File: config.mk
export PLATFORM = asap7
export DESIGN_NAME = mem_arbiter
export DESIGN_NICKNAME = d
export VERILOG_FILES = /design/src/rtl/mem_arbiter.sv
export SDC_FILE = /design/constraint.sdc
export NUM_CORES = 1
export LEC_CHECK = 0
export CAP_MARGIN = 20
export CORE_AREA = 1 1 8.3 8.5
export CORNER = TC
export CTS_BUF_LIST = BUFx8_ASAP7_75t_R
export CTS_CLUSTER_DIAMETER = 20
export DETAILED_ROUTE_END_ITERATION = 8
export DIE_AREA = 0 0 9.3 9.5
export DONT_BUFFER_PORTS = 1
export SLEW_MARGIN = 10
export SYNTH_ARGS = -nofsm -noshare
export SYNTH_HDL_FRONTEND = slang
export SYNTH_SLANG_ARGS = --single-unit
File: constraint.sdc
# times in ps, capacitances in fF
create_clock -name clk -period 460 [get_ports clk]
set_input_delay 92 -clock clk [delete_from_list [all_inputs] [get_ports clk]]
set_output_delay 92 -clock clk [all_outputs]
set_load 1 [all_outputs]
File: src/rtl/mem_arbiter.sv
// Two-master arbiter in front of a single-port RAM, with a bounded lock hold.
// Define MEM_ARBITER_ROUND_ROBIN_EN for round-robin tie-break (default: fixed m0 priority).
module mem_arbiter #(
  parameter int unsigned LOCK_MAX = 8
) (
  input  logic        clk,
  input  logic        reset,
  input  logic        m0_req,
  input  logic        m1_req,
  input  logic        m0_lock,
  input  logic        m1_lock,
  input  logic        m0_we,
  input  logic        m1_we,
  input  logic [31:0] m0_addr,
  input  logic [31:0] m1_addr,
  input  logic [31:0] m0_wd,
  input  logic [31:0] m1_wd,
  output logic        m0_gnt,
  output logic        m1_gnt,
  output logic [31:0] rdata,
  input  logic [31:0] mem_rd,
  output logic        memwrite,
  output logic [31:0] addr,
  output logic [31:0] wd
);

  typedef enum logic [1:0] {IDLE, BUSY0, BUSY1} state_e;

  localparam logic [7:0] CNT_LAST = 8'(LOCK_MAX - 1);

  state_e     state_q, state_d;
  logic [7:0] cnt_q, cnt_d;
  logic       hold;
  logic       prefer1;
`ifdef MEM_ARBITER_ROUND_ROBIN_EN
  logic       last1_q, last1_d;
`endif

  function automatic state_e arb(input logic r0, input logic r1, input logic p1);
    if (r0 && r1) return p1 ? BUSY1 : BUSY0;
    if (r0)       return BUSY0;
    if (r1)       return BUSY1;
    return IDLE;
  endfunction

  always_comb begin
`ifdef MEM_ARBITER_ROUND_ROBIN_EN
    prefer1 = ~last1_q;
`else
    prefer1 = 1'b0;
`endif
    hold = 1'b0;
    // A lock expiring at the limit hands over to the other master if it is waiting.
    case (state_q)
      BUSY0: begin
        hold = m0_req && m0_lock && (cnt_q < CNT_LAST);
        if (m0_req && m0_lock && !hold) prefer1 = 1'b1;
      end
      BUSY1: begin
        hold = m1_req && m1_lock && (cnt_q < CNT_LAST);
        if (m1_req && m1_lock && !hold) prefer1 = 1'b0;
      end
      default: ;
    endcase
    state_d = hold ? state_q : arb(m0_req, m1_req, prefer1);
    cnt_d   = hold ? cnt_q + 8'd1 : '0;
`ifdef MEM_ARBITER_ROUND_ROBIN_EN
    last1_d = last1_q;
    if (state_d == BUSY1)      last1_d = 1'b1;
    else if (state_d == BUSY0) last1_d = 1'b0;
`endif
  end

  always_ff @(posedge clk or posedge reset) begin
    if (reset) begin
      state_q <= IDLE;
      cnt_q   <= '0;
`ifdef MEM_ARBITER_ROUND_ROBIN_EN
      last1_q <= 1'b1;
`endif
    end else begin
      state_q <= state_d;
      cnt_q   <= cnt_d;
`ifdef MEM_ARBITER_ROUND_ROBIN_EN
      last1_q <= last1_d;
`endif
    end
  end

  always_comb begin
    m0_gnt   = (state_q == BUSY0) && m0_req;
    m1_gnt   = (state_q == BUSY1) && m1_req;
    memwrite = 1'b0;
    addr     = '0;
    wd       = '0;
    case (state_q)
      BUSY0: begin
        addr     = m0_addr;
        wd       = m0_wd;
        memwrite = m0_we && m0_req;
      end
      BUSY1: begin
        addr     = m1_addr;
        wd       = m1_wd;
        memwrite = m1_we && m1_req;
      end
      default: ;
    endcase
  end

  assign rdata = mem_rd;

endmodule

==> results.json, run 1 <==
{
  "synthTopCellsByArea": "AO22x2 49%, BUFx2 16%, DFFASRHQNx1 11%",
  "die_x_um": 9.30,
  "wl_per_cell_um": 4.33,
  "p_total_w": 0.0000652,
  "hold_viol": 0,
  "cts_max_path_buffers": 2,
  "grt_max_degree": 66,
  "antenna_cells": 0,
  "end_kind": "output pin",
  "core_um2": 52.8,
  "overflow": 0,
  "ant_nets": 0,
  "yosysWarnings": 1,
  "drt-total-wl_um": 663,
  "hold_ws_ps": 42.7,
  "multi_input_area_um2": 11.3,
  "dr.pass1.iters": 3,
  "yosysUniqueCellTypes": 22,
  "htree_levels": 1,
  "min_path_type": "in2async",
  "io_buffer_count": 0,
  "dieArea_um2": 88.4,
  "syn_inst": 136,
  "fin_crit_ps": 341,
  "row_count": 27,
  "areaGrowthSynthToFinish_pct": -11.7,
  "ys_seq_area_share_pct": 10.6,
  "crit_type": "reg2out",
  "cp-start-kind": "flip-flop",
  "remaining_drc_errors": 0,
  "synth_top_area_share_pct": 48.8,
  "fin_worst_skew_ps": 0.713,
  "async_reset_ff_share_pct": 100,
  "grt_pass1_vias": 1483,
  "cts_root_buffer": "BUFx8",
  "cts_setup_buffers": 0,
  "wl_m4_um": 151,
  "peakVddDrop_mv": 0.926,
  "ios": 267,
  "clock_latency_ps": 41,
  "cap_violations": 0,
  "drt_iter0_drc": 60,
  "die_y_um": 9.50,
  "synthTopCellsByCount": "60 x AO22x2, 39 x BUFx2, 6 x BUFx12f, 5 x DFFASRHQNx1, 4 x AO22x1",
  "rsz0062_at_grt": "false",
  "avgViaCountPerCell": 9.64,
  "finalSetupViolations": 0,
  "clkSinkCount": 5,
  "m3_length_um": 244,
  "place_hpwl_um": 582,
  "maxSlewViolCount": 0,
  "fmax_ghz": 2.93,
  "avgSynthCellArea_um2": 0.132,
  "ff_latch_area_um2": 1.90,
  "nets": 268,
  "numCtsBuffers": 3,
  "cts_hold_buf": 0,
  "worstPathMaxFanout": 64,
  "cp.required_ps": 368,
  "yosys_register_bits": 5,
  "cts_tree": "built",
  "nFillCells": 223,
  "tns_ps": 0,
  "status": "finished, final reports clean",
  "max_slew_margin_pct": 66.5,
  "post-route-period-util_pct": 74.2,
  "final_layout_size_suffix_gt1_share_pct": 71.7,
  "m2_length_um": 144,
  "pwr_density_cell_mw_per_mm2": 4120,
  "syn_area_um2": 17.9,
  "synth-main-ff-cell": "DFFASRHQNx1",
  "cp.arrival_ps": 249,
  "routabilityCongestion": 0.610,
  "grt_pass1_wl_um": 869,
  "cts.reportedPaths.clkPinSlew_ps": 9,
  "start_util_pct": 34.0,
  "synth.most_common_cell": "AO22x2",
  "worst_pin_slew_ps": 107,
  "post_cts_resized": 0,
  "grt_usage_pct": 7.92,
  "final_core_util_pct": 30.0,
  "via_count": 1475,
  "power_leakage_nw": 10.9,
  "synth_top_area_cell": "AO22x2"
}
-- layout make-up --
type | instances | share of cell area [%]
sequential | 5 | 12.0
tie | 5 | 1.38
inverter | 4 | 1.38
clock buffer | 3 | 3.32
tap | 54 | 9.95
multi-input combinational | 81 | 71.7
clock inverter | 1 | 0.276
-- per-layer routing --
layer / GRT usage (%) / up-vias / part of all wire, %
M5: 7.11 / 16 / 18
M4: 8.77 / 174 / 23
M6: 0.595 / 0 / 0.60
M2: 10.8 / 607 / 22
M3: 13.1 / 248 / 37
M1: - / 430 / -
M7: 0 / - / 0
-- flip-flops by register name, indices dropped and copies added, names as in the netlist --
register and cells:
cnt_q 3, state_q 2
-- metrics by stage --
step           instance area, µm²  setup WS [ps]  std cells
6_report                     15.8            119        153
5_1_grt                      15.8            112        153
4_1_cts                      15.8            122        153
3_5_place_dp                 15.3            166        149
3_3_place_gp                 15.3            172        149
2_1_floorplan                18.1            193        140
-- final timing paths --
kind                            slack, ps  startpoint    endpoint  depth (start not counted)
worst max register to register        266  state_q[1]    cnt_q[2]                          3
worst min-delay path                   43       reset  state_q[1]                          1
worst min register to register         86    cnt_q[0]    cnt_q[0]                          1
worst max-delay path                  119  state_q[0]       wd[0]                          3
min in group clk                       56      m0_req  state_q[0]                          2
max in group asynchronous             408       reset    cnt_q[0]                          1
-- logic make-up after synthesis --
logic type | after synthesis | share of synthesized area [%]
buffers and inverters | 49 | 25.9
AOI/OAI and AO/OA | 71 | 56.6
and+or+nand+nor | 9 | 5.78
DFF | 5 | 10.6
xor gates and xnor gates | 1 | 0.895
other | 1 | 0.244
-- power breakdown --
part	leakage (nW)	total [W]	internal [W]	switching (W)
clock	0.742	0.0000282	0.0000223	0.00000586
sequential	0.774	0.00000983	0.00000890	0.000000921
combinational	9.35	0.0000273	0.0000136	0.0000136
-- placed cells by master (no fill, tap or decap), drive strengths merged --
master     instances
NOR3               1
OR3                1
OAI21              1
TIEHI              5
XOR2               1
AND2               2
AO22              64
INV                5
AOI211             1
AND4               2
OA211              1
AO221              1
OA21               2
AND5               1
AND3               2
AO32               1
BUF                3
DFFASRHQN          5
-- worst max-delay path: stages (launching register included) --
cell and delay [ps]:
DFFASRHQNx1 72, INVx2 21, AND2x4 59, AO22x1 46
(Power assumes the default switching activity.)
==> run 2, diff against run 1 <==
--- a/config.mk
+++ b/config.mk
@@ -5,13 +5,14 @@
 export SDC_FILE = /design/constraint.sdc
 export NUM_CORES = 1
 export LEC_CHECK = 0
+export ABC_AREA = 1
 export CAP_MARGIN = 20
-export CORE_AREA = 1 1 8.3 8.5
+export CORE_AREA = 1 1 8.2 8.4
 export CORNER = TC
 export CTS_BUF_LIST = BUFx8_ASAP7_75t_R
 export CTS_CLUSTER_DIAMETER = 20
 export DETAILED_ROUTE_END_ITERATION = 8
-export DIE_AREA = 0 0 9.3 9.5
+export DIE_AREA = 0 0 9.2 9.4
 export DONT_BUFFER_PORTS = 1
 export SLEW_MARGIN = 10
 export SYNTH_ARGS = -nofsm -noshare
==> constraint.sdc (replaced) <==
# times in ps, capacitances in fF
create_clock -name clk -period 278 [get_ports clk]
set_input_delay 55.6 -clock clk [delete_from_list [all_inputs] [get_ports clk]]
set_output_delay 55.6 -clock clk [all_outputs]
set_load 1 [all_outputs]
==> run 2 against run 1 <==
- synthesized cell count rose by 12%
- clock skew barely moved
- global-route usage grew 0.27 points
- cell area up 19%
- total power up 85%
- first-iteration DRC count down 43%
- largest cell class unchanged
==> results.json, run 2 <==
{
  "regMostFlops": "cnt_q",
  "avgViaCountPerCell": 8.83,
  "pwr_density_cell_mw_per_mm2": 6420,
  "fin_ws_ps": 0.730,
  "grt_max_degree": 55,
  "power_leakage_nw": 14.7,
  "hold_viol": 0,
  "row_count": 27,
  "rsz0062_at_grt": "true",
  "max_slew_margin_pct": 86.2,
  "dr.pass1.iters": 2,
  "remaining_drc_errors": 0,
  "dieArea_um2": 86.5,
  "antenna_cells": 0,
  "final_common_cell": "AO22x2",
  "htree_levels": 1,
  "yosys_register_bits": 5,
  "synth_top_area_cell": "AO22x2",
  "rrSetupSlack_ps": 57,
  "die_y_um": 9.40,
  "largest_register_ffs": 3,
  "stdcell_count": 178,
  "async_reset_ff_share_pct": 100,
  "r2r-end": "state_q[0]",
  "grt_usage_pct": 8.19,
  "synth-main-ff-cell": "DFFASRHQNx1",
  "clock_latency_ps": 41,
  "routabilityCongestion": 0.617,
  "synth_top_area_share_pct": 45.0,
  "end_kind": "output pin",
  "numCtsBuffers": 3,
  "crit_type": "reg2out",
  "grt_pass1_wl_um": 889,
  "wl_per_cell_um": 3.63,
  "top_regs": "cnt_q (3), state_q (2)",
  "yosysUniqueCellTypes": 23,
  "final_layout_size_suffix_gt1_share_pct": 66.9,
  "ios": 267,
  "synth.most_common_cell": "AO22x2",
  "avgSynthCellArea_um2": 0.128,
  "worst_pin_slew_ps": 44.0,
  "fin_crit_ps": 277,
  "place_hpwl_um": 578,
  "fin_worst_skew_ps": 0.664,
  "ys_seq_area_share_pct": 9.76,
  "status": "finished, final reports clean",
  "cap_violations": 0,
  "cts_root_buffer": "BUFx8",
  "cts.reportedPaths.clkPinSlew_ps": 9,
  "pre_cts_slack_ps": 23.5,
  "post-route-period-util_pct": 99.7,
  "cp.required_ps": 222,
  "via_count": 1571,
  "worstPathMaxFanout": 27,
  "clkSinkCount": 5,
  "r2r_cells": 7,
  "maxSlewViolCount": 0,
  "drt_iter0_drc": 34,
  "cts_tree": "built",
  "io_buffer_count": 0,
  "grt_pass1_vias": 1531,
  "mostFrequentLayoutCells": "60 x AO22x2, 9 x INVx1, 6 x NOR2x1",
  "die_x_um": 9.20,
  "dp_cells": 169,
  "finalSetupViolations": 0,
  "rr_startpoint": "state_q[1]",
  "synthTopCellsByCount": "60 x AO22x2, 33 x BUFx2, 8 x INVx1",
  "ant_nets": 0,
  "start_util_pct": 37.4,
  "nets": 293,
  "syn_area_um2": 19.4,
  "cp-start-kind": "flip-flop",
  "syn_inst": 152,
  "peakVddDrop_mv": 1.13,
  "cp.arrival_ps": 222,
  "synthTopCellsByArea": "AO22x2 45%, BUFx2 12%, DFFASRHQNx1 9.8%",
  "yosysWarnings": 1,
  "tns_ps": 0,
  "overflow": 0,
  "core_um2": 52.0,
  "fmax_ghz": 3.61,
  "cts_max_path_buffers": 2,
  "areaGrowthSynthToFinish_pct": -3.16,
  "min_path_type": "in2async",
  "drt-total-wl_um": 647
}
## run 2: worst max-delay path: stages (launching register included)
cell and delay (ps):
DFFASRHQNx1 60, BUFx3 27, INVx5 11, NOR2x2 17, BUFx10 33, AO22x2 30
## run 2: layout make-up
type                    count  area (µm²)
inverters                  10       0.525
fillers                   211        33.2
well taps                  54        1.57
flip-flops and latches      5        1.90
clock inverters             1      0.0437
multi-input cells          90        12.3
repair buffers             10        1.72
tie cells                   5       0.219
clock buffers               3       0.525
## run 2: worst max path at each step
stage	startpoint	endpoint	slack (ps)	depth (start not counted)
after floorplan	state_q[1]	addr[0]	26	5
after global placement	state_q[1]	wd[21]	30	4
after detailed placement	state_q[1]	wd[15]	24	4
after CTS	state_q[1]	addr[16]	-0.5	4
after global routing	state_q[1]	wd[31]	-5	5
final	state_q[1]	addr[24]	0.7	5
## run 2: where the power goes
group / internal [W] / leakage [nW] / total (W) / switching (W)
clock: 0.0000369 / 0.742 / 0.0000468 / 0.00000988
sequential: 0.0000148 / 0.773 / 0.0000154 / 0.000000627
combinational: 0.0000304 / 13.2 / 0.0000585 / 0.0000281
total: 0.0000821 / 14.7 / 0.000121 / 0.0000386
## run 2: through the flow
| step | total power (W) | hold slack, ps | util [%] | area (µm²) |
|---|---|---|---|---|
| after CTS | 0.000117 | 6.32 | 34.6 | 18.0 |
| after global routing | 0.000126 | 6.96 | 36.2 | 18.8 |
| after detailed placement | 0.0000684 | 48.2 | 32.9 | 17.1 |
| after global placement | 0.0000677 | 47.6 | 32.9 | 17.1 |
| final | 0.000121 | 6.18 | 36.2 | 18.8 |
| after floorplan | 0.0000822 | 45.1 | - | 19.6 |
## run 2: kinds of logic after synthesis
group | after synthesis | synth area share, %
xor gates and xnor gates | 1 | 0.826
and+or+nand+nor | 19 | 11.3
DFF | 5 | 9.76
other | 1 | 0.225
buffers and inverters | 56 | 26.7
AOI/OAI and AO/OA | 70 | 51.3
## run 2: per-layer routing
layer  vias to the layer above  part of all wire, %  wire length, µm  global-route usage (%)
M1                         477                    -                -                       -
M2                         658                   25              160                    13.5
M3                         250                   36              236                    12.7
M4                         164                   19              123                    6.47
M5                          22                   19              122                    8.41
M6                           0                 0.62                4                   0.677
M7                           -                    0                0                       0
## run 2: what timing repair did
action	4_1_cts	5_1_grt
setup buffers	2	1
cloned	0	2
setup endpoints to repair	64	64
pin swaps	0	26
hold buffers	0	0
resized for setup	3	8
==> run 3, diff against run 2 <==
==> constraint.sdc (replaced) <==
# times in ps, capacitances in fF
create_clock -name clk -period 230 [get_ports clk]
set_input_delay 46 -clock clk [delete_from_list [all_inputs] [get_ports clk]]
set_output_delay 46 -clock clk [all_outputs]
set_load 1 [all_outputs]
==> run 3 against run 2 <==
- first-iteration DRC count down 8.8%
- setup slack got worse by 40 ps
- via count increased by 5.2%
- clock-buffer cell count unchanged
- sequential power grew 21%
- the flow now finishes with violations (setup timing)
- critical path type unchanged
- largest cell class unchanged
- critical path depth down 1
- clock skew increased by 0.071 ps
- hold slack got worse by 1.0 ps
- sequential cell count unchanged
- wire length up 11%
- sequential share of layout area fell by 0.58 points
==> results.json, run 3 (same netlist as run 2, synthesis figures left out) <==
{
  "end_kind": "output pin",
  "regMostFlops": "cnt_q",
  "maxSlewViolCount": 0,
  "critPathSlowestCell": "DFFASRHQNx1",
  "clkSinkCount": 5,
  "mostFrequentLayoutCells": "63 x AO22x2, 12 x BUFx3, 8 x INVx1",
  "crit_type": "reg2out",
  "areaGrowthSynthToFinish_pct": 2.78,
  "grt_pass1_wl_mm": 1.00,
  "grt_max_degree": 31,
  "row_count": 27,
  "tns_ps": -2316,
  "finalSetupViolations": 68,
  "fmax_ghz": 3.72,
  "largest_register_ffs": 3,
  "power_leakage_nw": 16.4,
  "dr.pass1.iters": 3,
  "grt_usage_pct": 9.50,
  "final_common_cell": "AO22x2",
  "place_hpwl_um": 623,
  "rsz0062_at_grt": "true",
  "worst_pin_slew_ps": 43.9,
  "max_slew_margin_pct": 86.3,
  "m3_length_um": 261,
  "cts_tree": "built",
  "avgViaCountPerCell": 8.70,
  "htree_levels": 1,
  "core_um2": 52.0,
  "critPathMaxStageDelay_ps": 67,
  "cp.arrival_ps": 223,
  "fin_worst_skew_ps": 0.735,
  "antenna_cells": 0,
  "pwr_density_cell_mw_per_mm2": 7620,
  "top_regs": "cnt_q (3), state_q (2)",
  "dr.max_layer_used": "M6",
  "wl_per_cell_um": 3.79,
  "cp_num_buf_inv": 2,
  "worstPathMaxFanout": 30,
  "io_buffer_count": 0,
  "min_path_type": "in2reg",
  "remaining_drc_errors": 0,
  "ant_nets": 0,
  "cts_root_buffer": "BUFx8",
  "path_delay_family": "flip-flops",
  "peakVddDrop_mv": 1.57,
  "dieArea_um2": 86.5,
  "nets": 305,
  "hold_viol": 0,
  "post-route-period-util_pct": 117,
  "fin_ws_ps": -39.1,
  "wl_m4_um": 143,
  "drt-total-wl_um": 721,
  "path_cells": "BUFx3 -> NOR2x2 -> BUFx12f -> AO22x2",
  "overflow": 0,
  "start_util_pct": 37.4,
  "die_y_um": 9.40,
  "status": "complete, but fails checks",
  "via_count": 1653,
  "cts.reportedPaths.clkPinSlew_ps": 9,
  "finalInstanceArea_um2": 20.0,
  "cap_violations": 0,
  "grt_pass1_vias": 1658,
  "m2_length_um": 174,
  "final_layout_size_suffix_gt1_share_pct": 73.5,
  "ios": 267,
  "post_dp_cell_area_um2": 17.5,
  "cts_max_path_buffers": 2,
  "clock_latency_ps": 41,
  "pre_cts_slack_ps": -6.90,
  "drt_iter0_drc": 31,
  "failed_checks": "setup timing",
  "cp-start-kind": "flip-flop",
  "fin_crit_ps": 269,
  "cp.required_ps": 184,
  "die_x_um": 9.20,
  "numCtsBuffers": 3,
  "routabilityCongestion": 0.625
}
run 3: cell count changes in the layout (fill, tap and decap cells not counted), moves of 2 or more:
cell / before / now
BUFx2: 0 / 2
BUFx3: 3 / 12
BUFx6f: 2 / 4
AO22x1: 4 / 1
AO22x2: 60 / 63
run 3: repair_timing:
| item | CTS | global route |
|---|---|---|
| gates resized for setup | 12 | 3 |
| setup buffers | 6 | 3 |
| pin swaps | 5 | 4 |
| hold buffers | 1 | 0 |
| endpoints found under the hold margin | 5 | 0 |
| cloned | 4 | 0 |
| setup endpoints to repair | 67 | 70 |
run 3: where the power goes:
| group | internal [W] | switching (W) | leakage [nW] |
|---|---|---|---|
| Clock | 0.0000446 | 0.0000116 | 0.742 |
| Sequential | 0.0000179 | 0.000000887 | 0.773 |
| Combinational | 0.0000406 | 0.0000365 | 14.9 |
run 3: area by class of cell:
| class | count | area (µm²) |
|---|---|---|
| fillers | 244 | 32.0 |
| multi-input cells | 90 | 12.5 |
| repair buffers | 22 | 2.68 |
| flip-flops and latches | 5 | 1.90 |
| well taps | 54 | 1.57 |
| inverters | 10 | 0.539 |
| clock buffers | 3 | 0.525 |
| tie cells | 5 | 0.219 |
| clock inverters | 1 | 0.0437 |
run 3: metal layers:
layer / track usage (%) / up-vias
M7: 0 / -
M6: 0.752 / 0
M5: 9.86 / 22
M4: 8.90 / 159
M3: 14.9 / 248
M2: 14.2 / 723
M1: - / 501
run 3: per-stage QoR:
| stage | cells | utilization, % | power, W | hold WS (ps) |
|---|---|---|---|---|
| after detailed placement | 172 | 33.6 | 0.0000855 | 38.3 |
| after CTS | 187 | 37.6 | 0.000151 | 5.27 |
| after global routing | 190 | 38.4 | 0.000157 | 5.11 |
| after floorplan | 156 | - | 0.0000997 | 35.5 |
| after global placement | 172 | 33.6 | 0.0000848 | 37.3 |
| final | 190 | 38.4 | 0.000152 | 5.16 |
run 3: final timing paths:
check / from / endpoint / slack (ps) / depth (start not counted)
hold / removal: m1_req / state_q[1] / 5 / 2
max in group asynchronous: reset / cnt_q[2] / 207 / 2
setup / recovery: state_q[0] / addr[11] / -39 / 4
hold reg to reg: cnt_q[2] / cnt_q[2] / 74 / 2
setup reg to reg: state_q[0] / state_q[0] / -12 / 9
min in group asynchronous: reset / cnt_q[0] / 13 / 2
